[config.mk]
export PLATFORM = ihp-sg13g2
export DESIGN_NAME = apb_timer_mc
export DESIGN_NICKNAME = d
export VERILOG_FILES = /design/src/rtl/apb_timer_mc.sv
export SDC_FILE = /design/constraint.sdc
export NUM_CORES = 1
export LEC_CHECK = 0
export BUFFER_PORTS_ARGS = -buffer_cell sg13g2_buf_2
export CAP_MARGIN = 10
export CELL_PAD_IN_SITES_DETAIL_PLACEMENT = 1
export CELL_PAD_IN_SITES_GLOBAL_PLACEMENT = 1
export CORE_MARGIN = 24
export CORE_UTILIZATION = 51
export CTS_BUF_LIST = sg13g2_buf_4 sg13g2_buf_8 sg13g2_buf_16
export CTS_CLUSTER_DIAMETER = 30
export DETAILED_ROUTE_END_ITERATION = 7
export GPL_TIMING_DRIVEN = 1
export MAX_ROUTING_LAYER = Metal4
export PLACE_DENSITY = 0.79
export SKIP_LAST_GASP = 1
export SLEW_MARGIN = 20
export SYNTH_ARGS = -nofsm -noshare
export SYNTH_HDL_FRONTEND = slang
export SYNTH_HIERARCHICAL = 1
export SYNTH_SLANG_ARGS = --single-unit
[constraint.sdc]
create_clock -name PCLK -period 4.45 [get_ports PCLK]
set_input_delay 0.2225 -clock PCLK [delete_from_list [all_inputs] [get_ports PCLK]]
set_output_delay 0.2225 -clock PCLK [all_outputs]
set_load 0.1 [all_outputs]
[src/rtl/apb_timer_mc.sv]
// ---------------------------------------------------------------------------
// apb_timer_mc -- multi-channel APB timer with PWM outputs and interrupts.
//
// Each channel: prescaler, auto-reload up-counter, compare register, PWM
// output, one-shot mode, update/compare flags. One APB slave (one wait state)
// decodes all channels; channel = PADDR[7:5], register = PADDR[4:2].
//
// Ports:
//   PCLK, PRESET     clock, asynchronous active-high reset
//   PADDR/PSEL/PENABLE/PWRITE/PWDATA   APB request
//   PRDATA/PREADY/PSLVERR              APB response (registered)
//   pwm_o[NUM_CH]    per-channel PWM output (registered)
//   irq              OR of enabled channel flags (registered)
// ---------------------------------------------------------------------------

// Per-channel counter datapath and registers.
//   wr_*     one-cycle write strobes from the APB decode
//   wdata    APB write data
//   en..ccif register state, exposed for readback
//   pwm      registered PWM level, flag = pending enabled interrupt
module apb_timer_ch #(
   parameter int CNT_W = 32
) (
   input  logic             clk,
   input  logic             rst,
   input  logic             wr_ctrl,
   input  logic             wr_psc,
   input  logic             wr_arr,
   input  logic             wr_cmp,
   input  logic             wr_stat,
   input  logic [31:0]      wdata,
   output logic             en,
   output logic             oneshot,
   output logic             irq_en,
   output logic             pol,
   output logic [CNT_W-1:0] cnt,
   output logic [CNT_W-1:0] psc,
   output logic [CNT_W-1:0] arr,
   output logic [CNT_W-1:0] cmp,
   output logic             uif,
   output logic             ccif,
   output logic             pwm,
   output logic             flag
);

   logic [CNT_W-1:0] psc_cnt;
   logic             tick, wrap, hit, clr;

   assign tick = en & (psc_cnt == psc);
   // >= so that an ARR lowered below the running count wraps on the next tick
   assign wrap = tick & (cnt >= arr);
   assign hit  = tick & (cnt == cmp);
   assign clr  = wr_ctrl & wdata[1];
   assign flag = (uif | ccif) & irq_en;

   always_ff @(posedge clk or posedge rst) begin
      if (rst) begin
         psc_cnt <= '0;
         cnt     <= '0;
         en      <= 1'b0;
         oneshot <= 1'b0;
         irq_en  <= 1'b0;
         pol     <= 1'b0;
         psc     <= '0;
         arr     <= '0;
         cmp     <= '0;
         uif     <= 1'b0;
         ccif    <= 1'b0;
         pwm     <= 1'b0;
      end else begin
         // CLR overrides any tick on the same edge
         if (clr)
            psc_cnt <= '0;
         else if (en)
            psc_cnt <= tick ? '0 : psc_cnt + CNT_W'(1);

         if (clr)
            cnt <= '0;
         else if (tick)
            cnt <= wrap ? '0 : cnt + CNT_W'(1);

         // software write to CTRL beats the one-shot hardware clear
         if (wr_ctrl) begin
            en      <= wdata[0];
            oneshot <= wdata[2];
            irq_en  <= wdata[3];
            pol     <= wdata[4];
         end else if (wrap & oneshot) begin
            en <= 1'b0;
         end

         if (wr_psc) psc <= wdata[CNT_W-1:0];
         if (wr_arr) arr <= wdata[CNT_W-1:0];
         if (wr_cmp) cmp <= wdata[CNT_W-1:0];

         // hardware set wins over a W1C on the same edge
         uif  <= wrap | (uif  & ~(wr_stat & wdata[0]));
         ccif <= hit  | (ccif & ~(wr_stat & wdata[1]));

         pwm <= en ? ((cnt < cmp) ^ pol) : pol;
      end
   end

endmodule

module apb_timer_mc #(
   parameter int NUM_CH = 2,
   parameter int CNT_W  = 32
) (
   input  logic              PCLK,
   input  logic              PRESET,
   input  logic [7:0]        PADDR,
   input  logic              PSEL,
   input  logic              PENABLE,
   input  logic              PWRITE,
   input  logic [31:0]       PWDATA,
   output logic [31:0]       PRDATA,
   output logic              PREADY,
   output logic              PSLVERR,
   output logic [NUM_CH-1:0] pwm_o,
   output logic              irq
);

   logic [2:0] ch_sel, reg_sel;
   logic       access, wr, ch_ok;
   logic       unused_addr;
   logic [31:0] rdata;

   logic [NUM_CH-1:0][CNT_W-1:0] cnt, psc, arr, cmp;
   logic [NUM_CH-1:0]            en, oneshot, irq_en, pol, uif, ccif, flag;

   assign ch_sel      = PADDR[7:5];
   assign reg_sel     = PADDR[4:2];
   assign unused_addr = ^PADDR[1:0];
   assign ch_ok       = int'(ch_sel) < NUM_CH;
   // setup/access phase seen while not yet ready -> respond next cycle
   assign access      = PSEL & PENABLE & ~PREADY;
   assign wr          = PSEL & PENABLE & PREADY & PWRITE;

   for (genvar i = 0; i < NUM_CH; i++) begin : g_ch
      logic sel;
      assign sel = wr & (ch_sel == 3'(i));

      apb_timer_ch #(.CNT_W(CNT_W)) u_ch (
         .clk     (PCLK),
         .rst     (PRESET),
         .wr_ctrl (sel & (reg_sel == 3'd0)),
         .wr_psc  (sel & (reg_sel == 3'd2)),
         .wr_arr  (sel & (reg_sel == 3'd3)),
         .wr_cmp  (sel & (reg_sel == 3'd4)),
         .wr_stat (sel & (reg_sel == 3'd5)),
         .wdata   (PWDATA),
         .en      (en[i]),
         .oneshot (oneshot[i]),
         .irq_en  (irq_en[i]),
         .pol     (pol[i]),
         .cnt     (cnt[i]),
         .psc     (psc[i]),
         .arr     (arr[i]),
         .cmp     (cmp[i]),
         .uif     (uif[i]),
         .ccif    (ccif[i]),
         .pwm     (pwm_o[i]),
         .flag    (flag[i])
      );
   end

   // read mux; out-of-range channels and unmapped offsets return 0
   always_comb begin
      rdata = '0;
      for (int i = 0; i < NUM_CH; i++) begin
         if (ch_sel == 3'(i)) begin
            case (reg_sel)
               3'd0: rdata[4:0]       = {pol[i], irq_en[i], oneshot[i], 1'b0, en[i]};
               3'd1: rdata[CNT_W-1:0] = cnt[i];
               3'd2: rdata[CNT_W-1:0] = psc[i];
               3'd3: rdata[CNT_W-1:0] = arr[i];
               3'd4: rdata[CNT_W-1:0] = cmp[i];
               3'd5: rdata[1:0]       = {ccif[i], uif[i]};
               default: ;
            endcase
         end
      end
   end

   always_ff @(posedge PCLK or posedge PRESET) begin
      if (PRESET) begin
         PREADY  <= 1'b0;
         PRDATA  <= '0;
         PSLVERR <= 1'b0;
         irq     <= 1'b0;
      end else begin
         PREADY  <= access;
         PSLVERR <= access & ~ch_ok;
         PRDATA  <= (access & ~PWRITE) ? rdata : '0;
         irq     <= |flag;
      end
   end

endmodule

[ihp-sg13g2_excerpts/config.mk]
# Excerpt of ihp-sg13g2/config.mk
# A value set with ?= is a default, which the design's own settings replace.
export DONT_USE_CELLS += \
sg13g2_lgcp_1 \
sg13g2_sighold \
sg13g2_slgcp_1 \
sg13g2_dfrbp_2
export MIN_ROUTING_LAYER    ?= Metal2
export MAX_ROUTING_LAYER    ?= Metal5
[ihp-sg13g2_excerpts/tech.lef]
# Excerpt of ihp-sg13g2/lef/sg13g2_tech.lef
LAYER Metal1
  TYPE ROUTING ;
  DIRECTION HORIZONTAL ;
  PITCH 0.42 ;
  WIDTH 0.16 ;
END Metal1
LAYER Metal2
  TYPE ROUTING ;
  DIRECTION VERTICAL ;
  PITCH 0.48 ;
  WIDTH 0.20 ;
END Metal2
LAYER Metal3
  TYPE ROUTING ;
  DIRECTION HORIZONTAL ;
  PITCH 0.42 ;
  WIDTH 0.20 ;
END Metal3
LAYER Metal4
  TYPE ROUTING ;
  DIRECTION VERTICAL ;
  PITCH 0.48 ;
  WIDTH 0.20 ;
END Metal4
LAYER Metal5
  TYPE ROUTING ;
  DIRECTION HORIZONTAL ;
  PITCH 0.42 ;
  WIDTH 0.20 ;
END Metal5
# Excerpt of ihp-sg13g2/lef/sg13g2_stdcell.lef
SITE CoreSite
  CLASS CORE ;
  SIZE 0.48 BY 3.78 ;
END CoreSite
[ihp-sg13g2_excerpts/setRC.tcl]
# Excerpt of ihp-sg13g2/setRC.tcl
# Resistance in kohm and capacitance in pF, per um of wire. Final timing uses extracted values instead.
set_layer_rc -layer Metal2 -resistance 2.53519E-03 -capacitance 1.69121E-04
set_layer_rc -layer Metal3 -resistance 1.54329E-03 -capacitance 1.82832E-04
set_layer_rc -layer Metal4 -resistance 6.31424E-04 -capacitance 1.66454E-04
set_layer_rc -layer Metal5 -resistance 6.84051E-04 -capacitance 8.57431E-05
set_wire_rc -signal -resistance 2.07259E-03 -capacitance 1.73072E-04
set_wire_rc -clock -resistance 2.48603E-03 -capacitance 1.44812E-04
[ihp-sg13g2_excerpts/cells.lib]
/* Parts of the Liberty data used for synthesis and timing (excerpt, values as in the source). It
   holds, for a selection of cell families, the type with the most total area after synthesis of the
   first run. Some cells of the worst setup path after layout of the first run are included. Delay
   tables are given for some arcs of that path. Other cells, attributes and tables are omitted. */
/* ihp-sg13g2/lib/sg13g2_stdcell_typ_1p20V_25C.lib */
library (sg13g2_stdcell_typ_1p20V_25C) {
  delay_model : table_lookup;
  capacitive_load_unit (1,pf);
  leakage_power_unit : "1pW";
  time_unit : "1ns";
  voltage_unit : "1V";
  input_threshold_pct_fall : 50;
  input_threshold_pct_rise : 50;
  nom_temperature : 25;
  nom_voltage : 1.2;
  output_threshold_pct_fall : 50;
  output_threshold_pct_rise : 50;
  slew_lower_threshold_pct_fall : 20;
  slew_lower_threshold_pct_rise : 20;
  slew_upper_threshold_pct_fall : 80;
  slew_upper_threshold_pct_rise : 80;
  operating_conditions (sg13g2_stdcell_typ_1p20V_25C) {
    process : 1;
    temperature : 25;
    voltage : 1.2;
  }
  lu_table_template (TIMING_DELAY_7x7ds1) {
    variable_1 : input_net_transition;
    variable_2 : total_output_net_capacitance;
  }
  cell (sg13g2_buf_1) {
    area : 7.2576;
    pin (X) {
      direction : "output";
      function : "A";
      timing () {
        related_pin : "A";
        timing_sense : positive_unate;
        timing_type : combinational;
        cell_rise (TIMING_DELAY_7x7ds1) {
          index_1 ("0.0186, 0.0966, 0.174, 0.3294, 0.6408, 1.263, 2.5074");
          index_2 ("0.001, 0.0234, 0.039, 0.0648, 0.108, 0.18, 0.3");
          values ( \
            "0.0497009, 0.115315, 0.158891, 0.230819, 0.350969, 0.551218, 0.884669", \
            "0.0829743, 0.149228, 0.192875, 0.26469, 0.385024, 0.585176, 0.91895", \
            "0.103788, 0.170779, 0.214343, 0.286279, 0.406452, 0.606907, 0.940268", \
            "0.132908, 0.202704, 0.246186, 0.317797, 0.437829, 0.63809, 0.971759", \
            "0.172056, 0.249008, 0.292117, 0.363637, 0.483223, 0.683356, 1.01661", \
            "0.224761, 0.315172, 0.358203, 0.429152, 0.5489, 0.747993, 1.08054", \
            "0.295565, 0.406667, 0.45348, 0.525325, 0.64542, 0.845755, 1.1786" \
          );
        }
      }
    }
    pin (A) {
      direction : "input";
      capacitance : 0.00226339;
      rise_capacitance : 0.00229273;
      fall_capacitance : 0.00223405;
    }
  }
  cell (sg13g2_dfrbpq_1) {
    area : 48.9888;
    cell_leakage_power : 510.516;
    pin (Q) {
      direction : "output";
      function : "IQ";
      timing () {
        related_pin : "CLK";
        timing_sense : non_unate;
        timing_type : rising_edge;
        cell_rise (TIMING_DELAY_7x7ds1) {
          index_1 ("0.0186, 0.0966, 0.174, 0.3294, 0.6408, 1.263, 2.5074");
          index_2 ("0.001, 0.0234, 0.039, 0.0648, 0.108, 0.18, 0.3");
          values ( \
            "0.156312, 0.221556, 0.264872, 0.336742, 0.456284, 0.655461, 0.98727", \
            "0.193883, 0.259702, 0.303134, 0.374646, 0.494267, 0.693571, 1.02603", \
            "0.219552, 0.28525, 0.328671, 0.400172, 0.519756, 0.718981, 1.05283", \
            "0.258003, 0.323679, 0.367198, 0.438686, 0.558207, 0.75734, 1.0894", \
            "0.313349, 0.378983, 0.422406, 0.494019, 0.613563, 0.812697, 1.14462", \
            "0.389671, 0.455303, 0.498808, 0.570266, 0.689911, 0.889149, 1.22102", \
            "0.492522, 0.55849, 0.601935, 0.673454, 0.793027, 0.992345, 1.32417" \
          );
        }
      }
    }
    pin (CLK) {
      direction : "input";
      capacitance : 0.00276968;
      rise_capacitance : 0.00296935;
      fall_capacitance : 0.00253673;
    }
    pin (D) {
      direction : "input";
      capacitance : 0.00141962;
      rise_capacitance : 0.00140953;
      fall_capacitance : 0.00142972;
    }
    pin (RESET_B) {
      direction : "input";
      capacitance : 0.00508666;
      rise_capacitance : 0.00509659;
      fall_capacitance : 0.00507838;
    }
    ff (IQ,IQN) {
      clear : "RESET_B'";
      clocked_on : "CLK";
      next_state : "D";
    }
  }
  cell (sg13g2_mux2_1) {
    area : 18.144;
    cell_leakage_power : 246.339;
    pin (X) {
      direction : "output";
      function : "(!S*A0)+(S*A1)";
    }
    pin (A0) {
      direction : "input";
      capacitance : 0.00278055;
      rise_capacitance : 0.00282301;
      fall_capacitance : 0.00273808;
    }
    pin (A1) {
      direction : "input";
      capacitance : 0.00288461;
      rise_capacitance : 0.0029269;
      fall_capacitance : 0.00284232;
    }
    pin (S) {
      direction : "input";
      capacitance : 0.00505031;
      rise_capacitance : 0.00509659;
      fall_capacitance : 0.00500403;
    }
  }
  cell (sg13g2_nor4_1) {
    area : 10.8864;
    pin (Y) {
      direction : "output";
      function : "!(A+B+C+D)";
      timing () {
        related_pin : "D";
        timing_sense : negative_unate;
        timing_type : combinational;
        cell_rise (TIMING_DELAY_7x7ds1) {
          index_1 ("0.0186, 0.0966, 0.174, 0.3294, 0.6408, 1.263, 2.5074");
          index_2 ("0.001, 0.0234, 0.039, 0.0648, 0.108, 0.18, 0.3");
          values ( \
            "0.0712824, 0.340684, 0.524092, 0.827121, 1.33399, 2.17858, 3.58569", \
            "0.0957404, 0.36616, 0.550425, 0.854404, 1.36177, 2.2068, 3.61504", \
            "0.114737, 0.393262, 0.577371, 0.881373, 1.38924, 2.23396, 3.64324", \
            "0.142229, 0.450934, 0.636209, 0.939482, 1.44672, 2.29249, 3.70033", \
            "0.181979, 0.553765, 0.752806, 1.06226, 1.56895, 2.41377, 3.82111", \
            "0.239627, 0.705366, 0.941185, 1.28362, 1.81035, 2.65385, 4.05714", \
            "0.326447, 0.919395, 1.21411, 1.62979, 2.23262, 3.13332, 4.55137" \
          );
        }
      }
    }
    pin (A) {
      direction : "input";
      capacitance : 0.00298675;
      rise_capacitance : 0.0029524;
      fall_capacitance : 0.00302109;
    }
    pin (B) {
      direction : "input";
      capacitance : 0.003003;
      rise_capacitance : 0.00299387;
      fall_capacitance : 0.00301212;
    }
    pin (C) {
      direction : "input";
      capacitance : 0.00297233;
      rise_capacitance : 0.00298617;
      fall_capacitance : 0.00295848;
    }
    pin (D) {
      direction : "input";
      capacitance : 0.00283259;
      rise_capacitance : 0.00292446;
      fall_capacitance : 0.00274073;
    }
  }
  cell (sg13g2_o21ai_1) {
    area : 9.072;
    cell_leakage_power : 126.64;
    pin (Y) {
      direction : "output";
      function : "!((A1+A2)*B1)";
    }
    pin (A1) {
      direction : "input";
      capacitance : 0.00337155;
      rise_capacitance : 0.00346418;
      fall_capacitance : 0.00327892;
    }
    pin (A2) {
      direction : "input";
      capacitance : 0.0033406;
      rise_capacitance : 0.00352754;
      fall_capacitance : 0.00315366;
    }
    pin (B1) {
      direction : "input";
      capacitance : 0.00320963;
      rise_capacitance : 0.00329962;
      fall_capacitance : 0.00311964;
    }
  }
  cell (sg13g2_xnor2_1) {
    area : 14.5152;
    cell_leakage_power : 194.767;
    pin (Y) {
      direction : "output";
      function : "!(A^B)";
    }
    pin (A) {
      direction : "input";
      capacitance : 0.00562179;
      rise_capacitance : 0.00565498;
      fall_capacitance : 0.0055886;
    }
    pin (B) {
      direction : "input";
      capacitance : 0.00508831;
      rise_capacitance : 0.00510961;
      fall_capacitance : 0.00506701;
    }
  }
}
### After elaboration in Yosys (flattened, before gate mapping)

Cells that the tools add are included.

* add/sub/neg operators: 4
* magnitude comparators: 5
* equality and inequality tests: 10
* mux-type cells: 27
* bitwise operators: 53
* reduce and logical (&&, ||, !) cells: 9

Operators by type and width (number)
* $mux W32: 15
* $pmux W27 S4: 2
* $add A32 B1 Y32 const B: 4
* $eq A32 B32 Y1: 4
* $ge A32 B32 Y1: 2
* $lt A32 B32 Y1: 2
* $and A1 B1 Y1: 38
* $pmux W3 S5: 2
* $pmux W2 S6: 2
* $reduce_bool A2 Y1: 6
* $not A1 Y1: 7
* $eq A3 B1 Y1 const B: 2
* $eq A3 B2 Y1 const B: 2
* $eq A3 B3 Y1 const B: 2
* $logic_not A3 Y1: 2
* $mux W1: 6
* $or A1 B1 Y1: 6
* $lt A3 B2 Y1 const B: 1
* $reduce_or A2 Y1: 1
* $xor A1 B1 Y1: 2

* register bits after elaboration: 369
* input port bits: 45

### Longest topological paths before layout

Gate-level depths: netlist of the first run.

* depth in word-level cells: 9
* gate-level depth with buffers: 14
* depth with buffers taken out: 12

### By module

Netlist of the first run, hierarchy kept.

Modules (own cells, without submodules)
* apb_timer_ch: times used 2, cells each 987, area an instance 17016.9 um^2
* apb_timer_mc: times used 1, cells each 440, area an instance 6788.3 um^2

### Worst setup path before layout of the first run

OpenSTA, ideal clock, no wires.

* path kind: flip-flop to flip-flop
* from: register PREADY
* to: register g_ch[1].u_ch.psc_cnt[10]
* library setup time: 0.121 ns
* arrival: 1.920 ns
* data required time: 4.329 ns
* slack: 2.409 ns
* cell stages (with the launch flop): 14
* cell sequence: dfrbpq_1 nand2_1 or4_1 buf_1 nor4_1 buf_1 and2_1 nor2_1 nor2_1 nand3_1 nor2_1 nand2_1 xor2_1 nor2_1

* word-level cells in the longest chain between the ends: 6
* elaborated cells on any way between the ends: 7

RTL lines
* start, declared: RTL line 118 `output logic PREADY,`
* start signal, assigned: RTL line 193 `PREADY <= access;`
* $and A1 B1 Y1 (*) (2 in series): RTL line 138 `assign wr = PSEL & PENABLE & PREADY & PWRITE;`
* $and A1 B1 Y1 (*): RTL line 142 `assign sel = wr & (ch_sel == 3'(i));`
* $and A1 B1 Y1 (*): RTL line 147 `.wr_ctrl (sel & (reg_sel == 3'd0)),`
* $and A1 B1 Y1 (*): RTL line 53 `assign clr = wr_ctrl & wdata[1];`
* $mux W32 or $reduce_bool A2 Y1 (tied branches)
* end signal, assigned: RTL line 75 `psc_cnt <= tick ? '0 : psc_cnt + CNT_W'(1);`
* end, declared: RTL line 46 `logic [CNT_W-1:0] psc_cnt;`

Every way passes the cells marked *; elsewhere a longest branch is shown, timed or not.
A chain may end at the register's enable or synchronous reset.

### Final worst setup path of the first run

* from: register PREADY
* to: register g_ch[0].u_ch.psc[20]

* word-level cells in the longest chain between the ends: 4

RTL lines
* $and A1 B1 Y1 (2 in series): RTL line 138
* $and A1 B1 Y1: RTL line 142
* $and A1 B1 Y1: RTL line 148 `.wr_psc (sel & (reg_sel == 3'd2)),`
* end signal, assigned: RTL line 92 `if (wr_psc) psc <= wdata[CNT_W-1:0];`
* end, declared: RTL line 37 `output logic [CNT_W-1:0] psc,`

Every way passes these cells.

### The excerpt's cells in the synthesized netlist of the first run

Cells by type
* dfrbpq_1: number 369, area of all instances 18076.9 um^2
* mux2_1: number 225, area of all instances 4082.4 um^2
* xnor2_1: number 132, area of all instances 1916.0 um^2
* o21ai_1: number 174, area of all instances 1578.5 um^2
* buf_1: number 79, area of all instances 573.4 um^2
* nor4_1: number 50, area of all instances 544.3 um^2
* other types (34): number 1385, area of all instances 14050.6 um^2
* all cells: number 2414, area of all instances 40822.0 um^2

### Cell delays on the worst setup path of the routed design of the first run

Extracted parasitics: loads include the wires, and delays are computed at the effective capacitance, not at the whole load.

* path kind: flip-flop to flip-flop
* clock arrival at the launching flip-flop: 0.3365 ns

Arc by arc
* dfrbpq_1: timing arc CLK->Q, transitions rise->rise, input wire delay 0.0000 ns, input slew 0.0213 ns, output load 0.0182 pF, arc delay 0.2078 ns, arrival at the output 0.5443 ns
* nand2_1: timing arc A->Y, transitions rise->fall, input wire delay 0.0002 ns, input slew 0.0818 ns, output load 0.0071 pF, arc delay 0.0784 ns, arrival at the output 0.6228 ns
* nor4_1: timing arc D->Y, transitions fall->rise, input wire delay 0.0001 ns, input slew 0.0604 ns, output load 0.0251 pF, arc delay 0.3741 ns, arrival at the output 0.9970 ns
* inv_1: timing arc A->Y, transitions rise->fall, input wire delay 0.0009 ns, input slew 0.4598 ns, output load 0.0199 pF, arc delay 0.2083 ns, arrival at the output 1.2062 ns
* nor4_1: timing arc D->Y, transitions fall->rise, input wire delay 0.0002 ns, input slew 0.1698 ns, output load 0.0690 pF, arc delay 0.9278 ns, arrival at the output 2.1342 ns
* buf_8: timing arc A->X, transitions rise->rise, input wire delay 0.0010 ns, input slew 1.1674 ns, output load 0.0523 pF, arc delay 0.2879 ns, arrival at the output 2.4231 ns
* buf_1: timing arc A->X, transitions rise->rise, input wire delay 0.0011 ns, input slew 0.0761 ns, output load 0.0560 pF, arc delay 0.2308 ns, arrival at the output 2.6550 ns
* mux2_1: timing arc S->X, transitions rise->fall, input wire delay 0.0010 ns, input slew 0.2322 ns, output load 0.0079 pF, arc delay 0.2248 ns, arrival at the output 2.8808 ns

* arrival: 2.8809 ns
* data required time: 4.6653 ns
* slack: 1.7844 ns

==> results.md, run 1 <==
- The run finished, with violations left.
- The checks that failed: max-fanout violations.
- The number of sinks driven by the clock tree is 369.
- The final setup violation count is 0.
- On the critical path the largest part of the delay comes from simple AND/OR/NAND/NOR gates.
- The filler cell count is 4834.
- For this configuration, the core starts out at a cell density of 0.5162.
- Data arrives at the worst endpoint at 2.88 ns.
- The critical path depth in cells is 7.
- The via count of the first global-routing pass is 19430.
- The quantity of gates resized following cts is 0.
- In the finished design, the share of the clock period the worst path needs comes to 0.5990.
- For this run, the slowest stage of the critical path takes 0.93 ns.
- The maximum clock frequency is 375.1 MHz.
- TritonCTS built the clock tree.
- The total buffers and inverters traversed by the critical path is 3.
- The post-synthesis cell area is 0.04082 mm2.
- For the finished layout, the period the worst path requires is 2.666 ns.
- The type of the worst setup path is reg2reg.
- The die covers 0.1095 mm2.
- The source-to-sink clock delay at the later pin of the worst-skew pair is 0.34 ns.
- Clock tree synthesis selected as its root buffer the cell sg13g2_buf_16.
- The setup total negative slack is 0 ns.
- Entering global routing, the biggest net connects 17 pins.
- The share of the Yosys chip area taken by registers is 0.4428.
- A synthesized cell averages 16.91 um2.
- The worst slew margin relative to its limit is 0.5344.
- The number of warnings reported in the yosys synthesis log is 5.
- In this run the worst setup path begins at PREADY.
- Data on the critical path is required at its endpoint by 4.67 ns.
- The global-route wire length before repair is 154800 um.
- In this run the remaining antenna-violating nets after routing total 0.
- The endpoint identified for the worst register-to-register timing path is g_ch[0].u_ch/psc[20].
- Setup repair after global routing left no endpoint under its margin.
- Counting the buffers created by CTS gives 116.
- The clock slew seen by the registers of the worst setup and hold paths is 0.02 ns.
- The quantity of I/O buffers inserted on ports is 79.
- The ratio of routed vias to standard cells is 7.278.
- The setup clock skew after layout is 0.009932 ns.
- The wire length per cell after detailed routing is 38.56 um.
- The worst setup path endpoint is g_ch[0].u_ch/psc[20].
- The number of distinct standard cells referenced by the synthesized netlist is 40.
- The repair_antennas step left the layout with diodes totalling 0.
- The slew of the pin with the lowest slew margin is 1.167 ns.
- In this run the core area contains 74 standard-cell rows.
- In this run the power density over the cells is 236.2 mW/mm2.
- The H-tree generated during clock tree synthesis spans 4 levels.
- Counting cells, the worst reg-to-reg path comes to 7.
- STA classifies the critical path startpoint as a register.
- The setup slack after layout is 1.784 ns.
- Once detailed placement completed, the half-perimeter wirelength came to 77980 um.
- After technology mapping, the gate count stands at 2414.
- The class of the tightest hold or removal check is in2reg.
- The detailed router's first-iteration violation count is 1487.
- Of all nets on the critical path, the largest fanout is 8.
- Relative to the synthesized area, the layout overhead comes to 16.00%.
- The count of boundary I/O pins is 82.
- Summing over every cut layer, the via total after detailed routing is 19620.
- The initial antenna violation count was 2.
- The floorplan step set the die width to 330.9 um.
- The post-detailed-route DRC marker count is 0.
- The net count of the finished layout is 2658.
- Hold repair after CTS inserted 0 buffers.
- Across every metal layer, demand over resource in global routing totals 0.1705.
- The design draws 11.18 mW.
- Walking the worst path, the cells encountered are nand2_1 -> nor4_1 -> inv_1 -> nor4_1 -> buf_8 -> buf_1 -> mux2_1.
- The longest clock path from root to sink contains 3 buffers.
- The y dimension of the die is 330.9 um.
- The reported leakage power is 2071 nW.
- Across the placement rows, the number of tap cells is 0.
- Global routing finished with a remaining overflow of 0.
- The slowest stage of the critical path belongs to the cell sg13g2_nor4_1.
- The first TritonRoute pass finished after 5 iterations.
- Along the worst hold path, the cell count comes to 3.
- The max-fanout violation count is 1.
- The startpoint identified for the worst register-to-register timing path is PREADY.
- The placeable core region is 0.07908 mm2.
- The core occupancy in the finished layout is 0.5988.
- In this design, the critical path's most frequently occurring cell is sg13g2_nor4_1.
- The largest voltage drop on the vdd net is 4964 uV.
- The post-CTS repair timing setup buffer count is 0.
- The net count after synthesis is 2459.
- The count of endpoints failing hold in the final timing report was 0.
- The worst reg-to-reg setup slack is 1.78 ns.
- Across the run, the number of max-cap violations was 0.
- In the final layout, the share of cells above drive strength 1 is 0.1154.
- The nature of the critical path endpoint is a register.
- The final wirelength is 104000 um.
- The number of storage elements in the synthesis netlist is 369.
- The routability congestion estimate from global placement is 0.6291.
- Timing analysis after detailed placement gives a worst setup slack of 1.689 ns.
- The number of pins with negative max-slew slack in the final report is 0.
- The top flip-flop cell by instance count after synthesis is sg13g2_dfrbpq_1.
## per-layer routing
layer | wire (um) | up-vias | track usage
Metal5 | 0 | - | -
Metal4 | 7806 | 0 | 0.01475
Metal3 | 41660 | 942 | 0.1750
Metal2 | 54500 | 9479 | 0.3204
Metal1 | - | 9201 | -
## sequential cells by signal, summed over array words and instances, names as in the netlist
register / cells
g_ch.u_ch/cnt: 64
irq: 1
g_ch.u_ch/psc: 64
g_ch.u_ch/pwm: 2
PSLVERR: 1
g_ch.u_ch/irq_en: 2
PREADY: 1
PRDATA: 32
g_ch.u_ch/pol: 2
g_ch.u_ch/en: 2
g_ch.u_ch/oneshot: 2
g_ch.u_ch/cmp: 64
g_ch.u_ch/psc_cnt: 64
g_ch.u_ch/uif: 2
g_ch.u_ch/arr: 64
g_ch.u_ch/ccif: 2
## per-stage QoR
step / cells / hold slack [ns] / area (um2)
after global placement: 2495 / 0.2806 / 40450
after floorplan: 2414 / 0.2695 / 40820
after detailed placement: 2495 / 0.3075 / 40450
after CTS: 2696 / 0.04909 / 47350
final: 2696 / 0.1013 / 47350
after global routing: 2696 / 0.07745 / 47350
## cell type report
class | instances | area, um2 | share of cell area
clock buffers | 153 | 6570 | 0.1387
clock inverters | 48 | 337.5 | 0.007127
inverters | 78 | 433.6 | 0.009157
multi-input cells | 1764 | 19710 | 0.4161
flip-flops and latches | 369 | 18080 | 0.3817
repair buffers | 284 | 2230 | 0.04709
## worst register-to-register path: stages (launching register included)
cell	delay, ns
sg13g2_dfrbpq_1	0.21
sg13g2_nand2_1	0.08
sg13g2_nor4_1	0.37
sg13g2_inv_1	0.21
sg13g2_nor4_1	0.93
sg13g2_buf_8	0.29
sg13g2_buf_1	0.23
sg13g2_mux2_1	0.23
## cell families (layout without fill, tap and decap cells)
| logic type | count (synthesis) | after routing | synth area share |
|---|---|---|---|
| compound gates | 427 | 427 | 0.1078 |
| xor+xnor | 182 | 182 | 0.06471 |
| buf+inv | 281 | 563 | 0.07449 |
| flops | 369 | 369 | 0.4428 |
| mux | 230 | 230 | 0.1047 |
| simple gates | 925 | 925 | 0.2055 |
## cells in the mapped netlist, drive strengths merged (14+ instances only)
master | number | share of area
nand4 | 68 | 0.018
or2 | 36 | 0.0080
a21oi | 136 | 0.033
nand3b | 16 | 0.0050
nand3 | 78 | 0.017
inv | 78 | 0.011
nor2 | 181 | 0.032
o21ai | 174 | 0.039
nor3 | 41 | 0.0098
nand2 | 134 | 0.024
and4 | 14 | 0.0052
nand2b | 153 | 0.034
dfrbpq | 369 | 0.44
and2 | 41 | 0.0093
xnor2 | 132 | 0.047
nor4 | 54 | 0.015
buf | 203 | 0.064
a22oi | 52 | 0.014
xor2 | 50 | 0.018
mux2 | 225 | 0.10
a221oi | 56 | 0.020
nor2b | 86 | 0.019
## report_power, final
group	switching (mW)	internal, mW	total (mW)
clock network	1.62	4.74	6.36
logic	0.202	0.101	0.303
registers	0.0361	4.49	4.52
## layout by cell type, fill, tap and decap left out, types with 50 or more instances in the layout
cell	n
sg13g2_dfrbpq_1	369
sg13g2_mux2_1	225
sg13g2_buf_1	202
sg13g2_nor2_1	179
sg13g2_o21ai_1	174
sg13g2_nand2b_1	153
sg13g2_buf_16	136
sg13g2_xnor2_1	132
sg13g2_nand2_1	130
sg13g2_a21oi_1	118
sg13g2_inv_1	93
sg13g2_nor2b_1	84
sg13g2_buf_2	80
sg13g2_nand3_1	78
sg13g2_nand4_1	68
sg13g2_a221oi_1	56
sg13g2_a22oi_1	52
sg13g2_nor4_1	50
sg13g2_xor2_1	50
## how the worst min path moves through the flow
| stage | start | end |
|---|---|---|
| global route | PWDATA[0] | g_ch[1].u_ch/psc[0] |
| CTS | PSEL | PREADY |
| detailed placement | PREADY | PREADY |
| global placement | PREADY | PREADY |
| floorplan | g_ch[0].u_ch/pol | g_ch[0].u_ch/pwm |
| finish | PSEL | PREADY |
Power figures use the tool's default switching activity.
==> run 2: changes to the inputs <==
ABC_AREA = 1   (was unset)
CORE_UTILIZATION = 44   (was 51)
PLACE_DENSITY = 0.76   (was 0.79)
clock period = 2.2 ns   (was 4.45 ns; I/O delays follow)
==> run 2 against run 1 <==
Against the previous run: the flow finishes with violations (max-fanout violations, negative setup slack); largest power group unchanged; via count increased by 27%; critical endpoint is now g_ch[0].u_ch/cnt[29]; critical path type unchanged; worst setup slack lost 2.1 ns; synthesized cell count rose by 24%; register-to-register slack worse by 2.1 ns; die area increased by 11%; clock skew rose by 0.020 ns; combinational power grew to 5.1 times the previous value; final cell count increased by 37%; first-iteration DRC count increased by 44%; fmax grew 7.3%; highest routed layer unchanged.
==> results.md, run 2 <==
- The run finished, with violations left.
- The checks that failed: max-fanout violations, negative setup slack.
- The largest voltage drop on the vdd net is 21830 uV (+340%).
- The clock slew seen by the registers of the worst setup and hold paths is 0.02 ns (about the same).
- The count of boundary I/O pins is 82 (unchanged).
- The setup total negative slack was -5.970 ns (-5.970 ns).
- Traced cell by cell, the critical path runs through buf_1 -> nand2_2 -> nor3_2 -> nand4_1 -> nor3_2 -> buf_2 -> nand4_1 -> nor3_2 -> buf_2 -> nand4_1 -> nor3_2 -> nand4_1 -> nor3_2 -> nand4_1 -> nand2_1 -> nand2_2 -> nor2b_2.
- The detailed router's first-iteration violation count was 2143 (+44%).
- The placed cell count is 3279 (+31%).
- The data arrival time of the critical path is 2.76 ns (-0.12 ns).
- The worst setup slack before clock tree synthesis was -0.1786 ns (-1.868 ns).
- The filler cell count is 6118 (+27%).
- The worst reg-to-reg setup slack is -0.28 ns (-2.07 ns).
- The post-synthesis cell area was 0.03997 mm2 (-2.1%).
- The setup slack after layout is -0.2847 ns (-2.069 ns).
- The number of storage elements in the synthesis netlist came to 369 (unchanged).
- The total power per unit cell area is 505.7 mW/mm2 (+110%).
- The slew of the pin with the lowest slew margin is 0.4708 ns (-0.6965 ns).
- The die area came to 0.1221 mm2 (+11%).
- The first-pass detailed-route iteration total was 5 (unchanged).
- The number of H-tree levels is 5 (+1).
- The detailed placement HPWL came to 91790 um (+18%).
- The maximum clock frequency is 402.5 MHz (+7.3%).
- The global route total overflow is 0 (unchanged).
- Tracing the worst setup path back leads to its startpoint at g_ch[0].u_ch/cnt[1].
- The clock period minus worst slack is 2.485 ns (-0.1810 ns).
- The buffer depth of the longest clock path was 4 (+1).
- The total buffers and inverters traversed by the critical path is 3 (unchanged).
- Yosys attributes the largest share of cell area to sg13g2_dfrbpq_1, sg13g2_nand2_1, sg13g2_o21ai_1, sg13g2_nor2_1, sg13g2_inv_1.
- The gate count after technology mapping is 2995 (+24%).
- The share of post-route cells with drive strength above 1 is 0.1544 (+0.03903).
- The fraction of the yosys area taken by sequential cells is 0.4523 (+0.009455).
- The total track usage was 0.1888 (+0.01837).
- The final wirelength is 135500 um (+30%).
- The total vias in the final route was 24990 (+27%).
- The commonest non-fill, non-tap cell in the layout is sg13g2_nand2_1.
- The library cells used most frequently in the layout, excluding fill and tap cells, are sg13g2_nand2_1, sg13g2_inv_1, sg13g2_buf_1.
- The starting density of the core was 0.4448 (-0.07147).
- The clock tree from TritonCTS is done.
- The y dimension of the die is 349.4 um (+5.6%).
- Compared with the post-synthesis result, the final layout area differs by 33.75%.
- The net count after synthesis is 3040 (+24%).
- The reported leakage power is 2280 nW (+10%).
- The post-route cell area was 0.05346 mm2 (+13%).
- The overall power consumption is 27.03 mW (+140%).
- The hold path startpoint is PSEL.
- The area of all sequential standard cells is 0.01810 mm2 (+0.12%).
- The final hold slack is 0.05988 ns (-0.04142 ns).
- The final-stage net count is 3672 (+38%).
- The post-detailed-route count of antenna-violating nets was 0 (unchanged).
- STA classifies the critical path endpoint as a register.
- The core occupancy in the finished layout is 0.5949 (-0.003937).
- The floorplan row count is 79 (+6.8%).
- The source-to-sink clock delay at the later pin of the worst-skew pair is 0.41 ns (+0.07 ns).
- The largest incremental delay on the critical path was 0.23 ns (-0.70 ns).
- The die outline width came to 349.4 um (+5.6%).
- Ranked by instance count, the synthesized netlist is headed by sg13g2_nand2_1, sg13g2_inv_1, sg13g2_o21ai_1, sg13g2_dfrbpq_1, sg13g2_nor2_1.
- The via count of the first global-routing pass was 24180 (+24%).
- STA classifies the critical path startpoint as a register.
- The type of the worst setup path is reg2reg.
- The count of endpoints failing hold in the final timing report was 0 (unchanged).
- The mean instance size in the synthesized netlist was 13.35 um2 (-21%).
- The quantity of I/O buffers inserted on ports is 79 (unchanged).
- The worst slew margin relative to its limit was 0.8122 (+0.2778).
- The placeable core region is 0.08987 mm2 (+14%).
- The root buffer selected by CTS is sg13g2_buf_16.
- The tap cell count is 0 (unchanged).
- The max-fanout violation count is 1 (unchanged).
- The pin count of the biggest net entering global routing is 17 (unchanged).
- The number of sinks driven by the clock tree is 369 (unchanged).
- The worst register-to-register path begins at g_ch[0].u_ch/cnt[1].
- The top flip-flop cell by instance count after synthesis is sg13g2_dfrbpq_1.
- The depth of the worst register-to-register path is 17 (+10).
- The cell with the most instances after synthesis is sg13g2_nand2_1.
- The fraction of post-synthesis cell area in the top cell type by area is 0.4523 (+0.009455).
- The number of cells on the worst hold path was 4 (+1).
- The number of distinct standard cells referenced by the synthesized netlist is 32 (-20%).
- The largest individual stage delay along the critical path comes from the cell sg13g2_nand4_1.
- The max-cap violation count is 0 (unchanged).
- The final setup violation count is 45 (+45).
- The area of placed instances was 0.04212 mm2 (+4.1%).
- The cell type with the highest aggregate area in the netlist is sg13g2_dfrbpq_1.
- The final clock period utilization by the worst path is 1.129 (+0.5304).
- The initial antenna violation count is 1 (-1).
- Broken down by cell family, the worst path's largest delay share belongs to simple AND/OR/NAND/NOR gates.
- The number of warnings reported in the yosys synthesis log is 5 (unchanged).
- The capture endpoint of the worst hold path is PSLVERR.
- The final cell count without fillers is 3706 (+37%).
- The CTS buffer count is 163 (+41%).
- The number of pins with negative max-slew slack in the final report came to 0 (unchanged).
- The routability congestion estimate from global placement is 0.6365 (+1.2%).
- The min-delay analysis places its worst path in the category in2reg.
- The area of the multi-input gates came to 0.01844 mm2 (-6.4%).
- Setup repair after global routing could not meet its margin everywhere.
- The capture point of the worst reg-to-reg path is g_ch[0].u_ch/cnt[29].
- The wire length per cell after detailed routing is 36.57 um (-5.2%).
- The setup clock skew after layout is 0.03014 ns (+0.02021 ns).
- The critical path required time is 2.48 ns (-2.19 ns).
- The post-detailed-route DRC marker count is 0 (unchanged).
- The largest fanout on the critical path is 2 (-6).
- The global-route wire length before repair was 191000 um (+23%).
- The ratio of routed vias to standard cells is 6.743 (-7.3%).
run 2: cell count changes after synthesis, moves of 37 or more:
cell,delta
sg13g2_buf_8,-37
sg13g2_inv_1,+395
sg13g2_mux2_1,-185
sg13g2_nand2_1,+411
sg13g2_nand2b_1,-120
sg13g2_nor2_1,+174
sg13g2_nor2_2,+38
sg13g2_nor2b_1,-54
sg13g2_o21ai_1,+228
sg13g2_xnor2_1,-72
sg13g2_xor2_1,-46
run 2: final cells by class:
class                      instances  area share
antenna                            1   0.0001018
clock buffer                     196      0.1586
clock inverter                    47    0.005939
inverter                         472     0.04962
multi-input combinational       2005      0.3449
sequential                       369      0.3385
timing repair buffer             616      0.1023
run 2: metal layers:
metal   share of wire  wire (um)  global-route usage
Metal2           0.50      68410              0.3507
Metal3           0.39      52860              0.1954
Metal4           0.11      14260             0.01860
Metal5              0          0                   -
run 2: worst register-to-register path, stage by stage (launching register included):
cell and delay (ns):
sg13g2_dfrbpq_2 0.19, sg13g2_buf_1 0.10, sg13g2_nand2_2 0.08, sg13g2_nor3_2 0.09
sg13g2_nand4_1 0.23, sg13g2_nor3_2 0.16, sg13g2_buf_2 0.12, sg13g2_nand4_1 0.15
sg13g2_nor3_2 0.13, sg13g2_buf_2 0.11, sg13g2_nand4_1 0.15, sg13g2_nor3_2 0.14
sg13g2_nand4_1 0.19, sg13g2_nor3_2 0.14, sg13g2_nand4_1 0.16, sg13g2_nand2_1 0.07
sg13g2_nand2_2 0.05, sg13g2_nor2b_2 0.08
run 2: kinds of logic (layout without fill, tap and decap cells):
family / count (synthesis) / in the layout / synth area share
other cells: 0 / 1 / 0
flops: 369 / 369 / 0.4523
simple gates: 1316 / 1316 / 0.2700
mux: 40 / 40 / 0.01816
buf+inv: 621 / 1331 / 0.09728
xor+xnor: 64 / 64 / 0.02324
compound gates: 585 / 585 / 0.1391
run 2: worst max-delay path by stage:
stage,slack [ns],end,cells after the start
after global routing,-0.45,g_ch[0].u_ch/cnt[30],18
after detailed placement,-0.18,g_ch[1].u_ch/cnt[30],16
after global placement,-0.08,g_ch[0].u_ch/cnt[30],17
after floorplan,-0.07,g_ch[0].u_ch/cnt[29],15
after CTS,-0.08,g_ch[0].u_ch/cnt[28],18
final,-0.28,g_ch[0].u_ch/cnt[29],17
run 2: repair_timing:
item	in CTS	in global routing
setup buffers	94	105
resized for setup	56	132
pin swaps	34	95
setup endpoints to repair	57	110
hold buffers	34	0
endpoints found under the hold margin	159	0
run 2: where the power goes:
part	total, mW	switching (mW)	internal [mW]
Combinational	1.55	1.04	0.512
Clock	16.4	4.03	12.4
Sequential	9.07	0.201	8.87
==> run 3: changes to the inputs <==
==> constraint.sdc (replaced) <==
create_clock -name PCLK -period 2.2 [get_ports PCLK]
set_input_delay 0.22 -clock PCLK [delete_from_list [all_inputs] [get_ports PCLK]]
set_output_delay 0.22 -clock PCLK [all_outputs]
set_load 0.1 [all_outputs]
==> run 3 against run 2 <==
Against the previous run: the run still ends with max-fanout violations, negative setup slack unresolved; clock skew shrank 0.0075 ns; largest cell class unchanged; combinational power down 5%; hold slack better by 0.067 ns; first-iteration DRC count down 9.7%; register-to-register slack improved by 0.08 ns; final area decreased by 4.8%; sequential power hardly changed; worst setup slack better by 0.080 ns; clock power shrank 21%; wire length decreased by 8.1%; fmax grew 3.3%; flip-flop and latch count unchanged.
==> results.md, run 3 (synthesized netlist as in run 2, its figures left out) <==
- The CTS buffer count is 128 (-21%).
- The fraction of power consumed by the clock network is 0.550 (-0.057).
- The run finished, with violations left.
- The fraction of power spent switching nets is 0.1934 (-0.001706).
- The core occupancy in the finished layout is 0.5660 (-0.02885).
- The ratio of routed vias to standard cells came to 6.557 (-2.8%).
- The total power per unit cell area came to 460.2 mW/mm2 (-9.0%).
- The buffer depth of the longest clock path came to 3 (-1).
- The Metal2 routed wirelength after detailed routing is 64510 um (-5.7%).
- The sequential share of power is 0.387 (+0.052).
- The net switching component of the power is 4.528 mW (-14%).
- The initial antenna violation count is 0 (-1).
- The die outline width is 349.4 um (unchanged).
- The largest fanout on the critical path is 2 (unchanged).
- The max-cap violation count is 0 (unchanged).
- The largest voltage drop on the vdd net is 30800 uV (+41%).
- The tree is rooted in a sg13g2_buf_16.
- The first-pass detailed-route iteration total is 7 (+2).
- The largest incremental delay on the critical path was 0.19 ns (-0.04 ns).
- The cell family contributing the most delay on the critical path is simple AND/OR/NAND/NOR gates.
- The final cell count without fillers is 3607 (-2.7%).
- The number of H-tree levels came to 4 (-1).
- The amount of wire on Metal3 after detailed routing is 49970 um (-5.5%).
- The die area is 0.1221 mm2 (unchanged).
- The placed cell count is 3283 (+0.12%).
- The clock tree from TritonCTS is done.
- The count of endpoints failing hold in the final timing report came to 0 (unchanged).
- The placeable core region is 0.08987 mm2 (unchanged).
- The source-to-sink clock delay at the later pin of the worst-skew pair was 0.36 ns (-0.05 ns).
- The most common cell type on the critical path is sg13g2_nand4_1.
- The final wirelength was 124500 um (-8.1%).
- The final setup violation count is 28 (-38%).
- The total buffers and inverters traversed by the critical path is 4 (+1).
- The detailed router's first-iteration violation count was 1935 (-9.7%).
- The number of pins with negative max-slew slack in the final report came to 0 (unchanged).
- The global-route wire length before repair is 179400 um (-6.1%).
- Setup repair after global routing could not meet its margin everywhere.
- The class of the tightest hold or removal check is in2reg.
- The library cells used most frequently in the layout, excluding fill and tap cells, are sg13g2_nand2_1, sg13g2_inv_1, sg13g2_o21ai_1.
- The worst slew margin relative to its limit is 0.8203 (+0.008122).
- The pin count of the biggest net entering global routing is 17 (unchanged).
- The detailed placement HPWL came to 91510 um (-0.30%).
- The floorplan row count is 79 (unchanged).
- The clock slew seen by the registers of the worst setup and hold paths came to 0.02 ns (about the same).
- Leaving out fill and tap cells, the most frequent cell in the layout is sg13g2_nand2_1.
- The global route total overflow came to 0 (unchanged).
- The final-stage net count is 3572 (-2.7%).
- The setup slack after layout is -0.2043 ns (+0.08039 ns).
- The wire length per cell after detailed routing is 34.53 um (-5.6%).
- The via count of the first global-routing pass is 23360 (-3.4%).
- The overall power consumption came to 23.41 mW (-13%).
- The reported leakage power is 2414 nW (+5.9%).
- The total vias in the final route is 23650 (-5.4%).
- The sum of Metal4 wire segment lengths after detailed routing is 10070 um (-29%).
- The data arrival time of the critical path is 2.62 ns (-0.14 ns).
- The type of the worst setup path is reg2reg.
- The post-detailed-route DRC marker count is 0 (unchanged).
- The starting density of the core is 0.4448 (unchanged).
- The antenna diode count is 0 (-1).
- The filler cell count is 6187 (+1.1%).
- The checks that failed: max-fanout violations, negative setup slack.
- The kind of launch point of the worst setup path is a register.
- STA classifies the critical path endpoint as a register.
- Traced cell by cell, the critical path runs through nand2_1 -> nor3_2 -> nand4_1 -> nor3_1 -> buf_2 -> nand4_1 -> buf_2 -> nor3_2 -> buf_2 -> nand4_1 -> nor3_2 -> nand4_1 -> buf_2 -> nor3_2 -> nand4_1 -> nand2_1 -> nand2_2 -> nor2b_2.
- The clock period minus worst slack came to 2.404 ns (-0.08039 ns).
- The max-fanout violation count is 1 (unchanged).
- The setup clock skew after layout is 0.02266 ns (-0.007477 ns).
- The slew of the pin with the lowest slew margin came to 0.4505 ns (-0.02036 ns).
- The slowest cell on the critical path is sg13g2_dfrbpq_2.
- The share of post-route cells with drive strength above 1 is 0.1433 (-0.01105).
- The total track usage is 0.1768 (-0.01204).
- The final clock period utilization by the worst path is 1.093 (-0.03654).
- The critical path required time is 2.42 ns (-0.06 ns).
- The quantity of I/O buffers inserted on ports came to 79 (unchanged).
- The combinational power share came to 0.063 (+0.006).
- The tap cell count is 0 (unchanged).
- The number of sinks driven by the clock tree is 369 (unchanged).
- The maximum clock frequency is 415.9 MHz (+3.3%).
- The count of boundary I/O pins came to 82 (unchanged).
- The routability congestion estimate from global placement is 0.6448 (+1.3%).
- The final hold slack came to 0.1267 ns (+0.06682 ns).
- The internal cell power was 18.88 mW (-13%).
- Relative to the synthesized area, the layout overhead comes to 27.26%.
- The y dimension of the die was 349.4 um (unchanged).
- The post-detailed-route count of antenna-violating nets is 0 (unchanged).
run 3: worst register-to-register path, delay by kind of cell (launching register included):
| family | cells | stage delay, ns |
|---|---|---|
| buffers and inverters | 4 | 0.48 |
| flip-flops | 1 | 0.19 |
| AND/OR/NAND/NOR | 14 | 1.60 |
run 3: stage by stage:
| step | cell area, um2 | TNS (ns) | worst slack [ns] |
|---|---|---|---|
| final | 50870 | -2.385 | -0.2043 |
| after global routing | 50870 | -8.457 | -0.3781 |
| after CTS | 49890 | -0.7978 | -0.09852 |
| after detailed placement | 42260 | -2.086 | -0.1318 |
| after global placement | 42260 | -0.3539 | -0.1100 |
| after floorplan | 39970 | -0.5259 | -0.06831 |
run 3: power by group through the flow:
stage / logic (mW) / registers [mW] / clock network [mW]
2_1_floorplan: 0.825 / 9.05 / 0
3_3_place_gp: 1.28 / 9.08 / 0
3_5_place_dp: 1.32 / 9.09 / 0
4_1_cts: 1.40 / 9.04 / 12.9
5_1_grt: 1.61 / 9.08 / 13.2
6_report: 1.47 / 9.06 / 12.9
run 3: what timing repair did:
item	CTS	global route
setup endpoints to repair	56	105
hold endpoints to repair	1	0
resized for setup	29	138
setup buffers	75	77
pin swaps	23	77
hold buffers	2	0
run 3: layout make-up:
class,count,area (um2),area share
inverter,472,2645,0.05200
multi-input combinational,2005,18430,0.3623
clock buffer,153,6526,0.1283
clock inverter,57,379.2,0.007455
timing repair buffer,551,4788,0.09413
sequential,369,18100,0.3558
run 3: metal layers:
layer / track usage / share of wire
Metal5: - / 0
Metal3: 0.1875 / 0.40
Metal4: 0.01694 / 0.081
Metal2: 0.3231 / 0.52
run 3: path summary, 6_finish.rpt:
kind	cells after the start	to	start	slack, ns
max	18	g_ch[0].u_ch/cnt[29]	g_ch[0].u_ch/cnt[1]	-0.20
min	3	g_ch[0].u_ch/arr[28]	PWDATA[28]	0.13
max reg2reg	18	g_ch[0].u_ch/cnt[29]	g_ch[0].u_ch/cnt[1]	-0.20
min reg2reg	2	g_ch[1].u_ch/psc_cnt[25]	g_ch[1].u_ch/psc_cnt[25]	0.31
max in group asynchronous	5	g_ch[1].u_ch/cmp[14]	PRESET	1.21
min in group asynchronous	2	g_ch[0].u_ch/arr[19]	PRESET	0.21
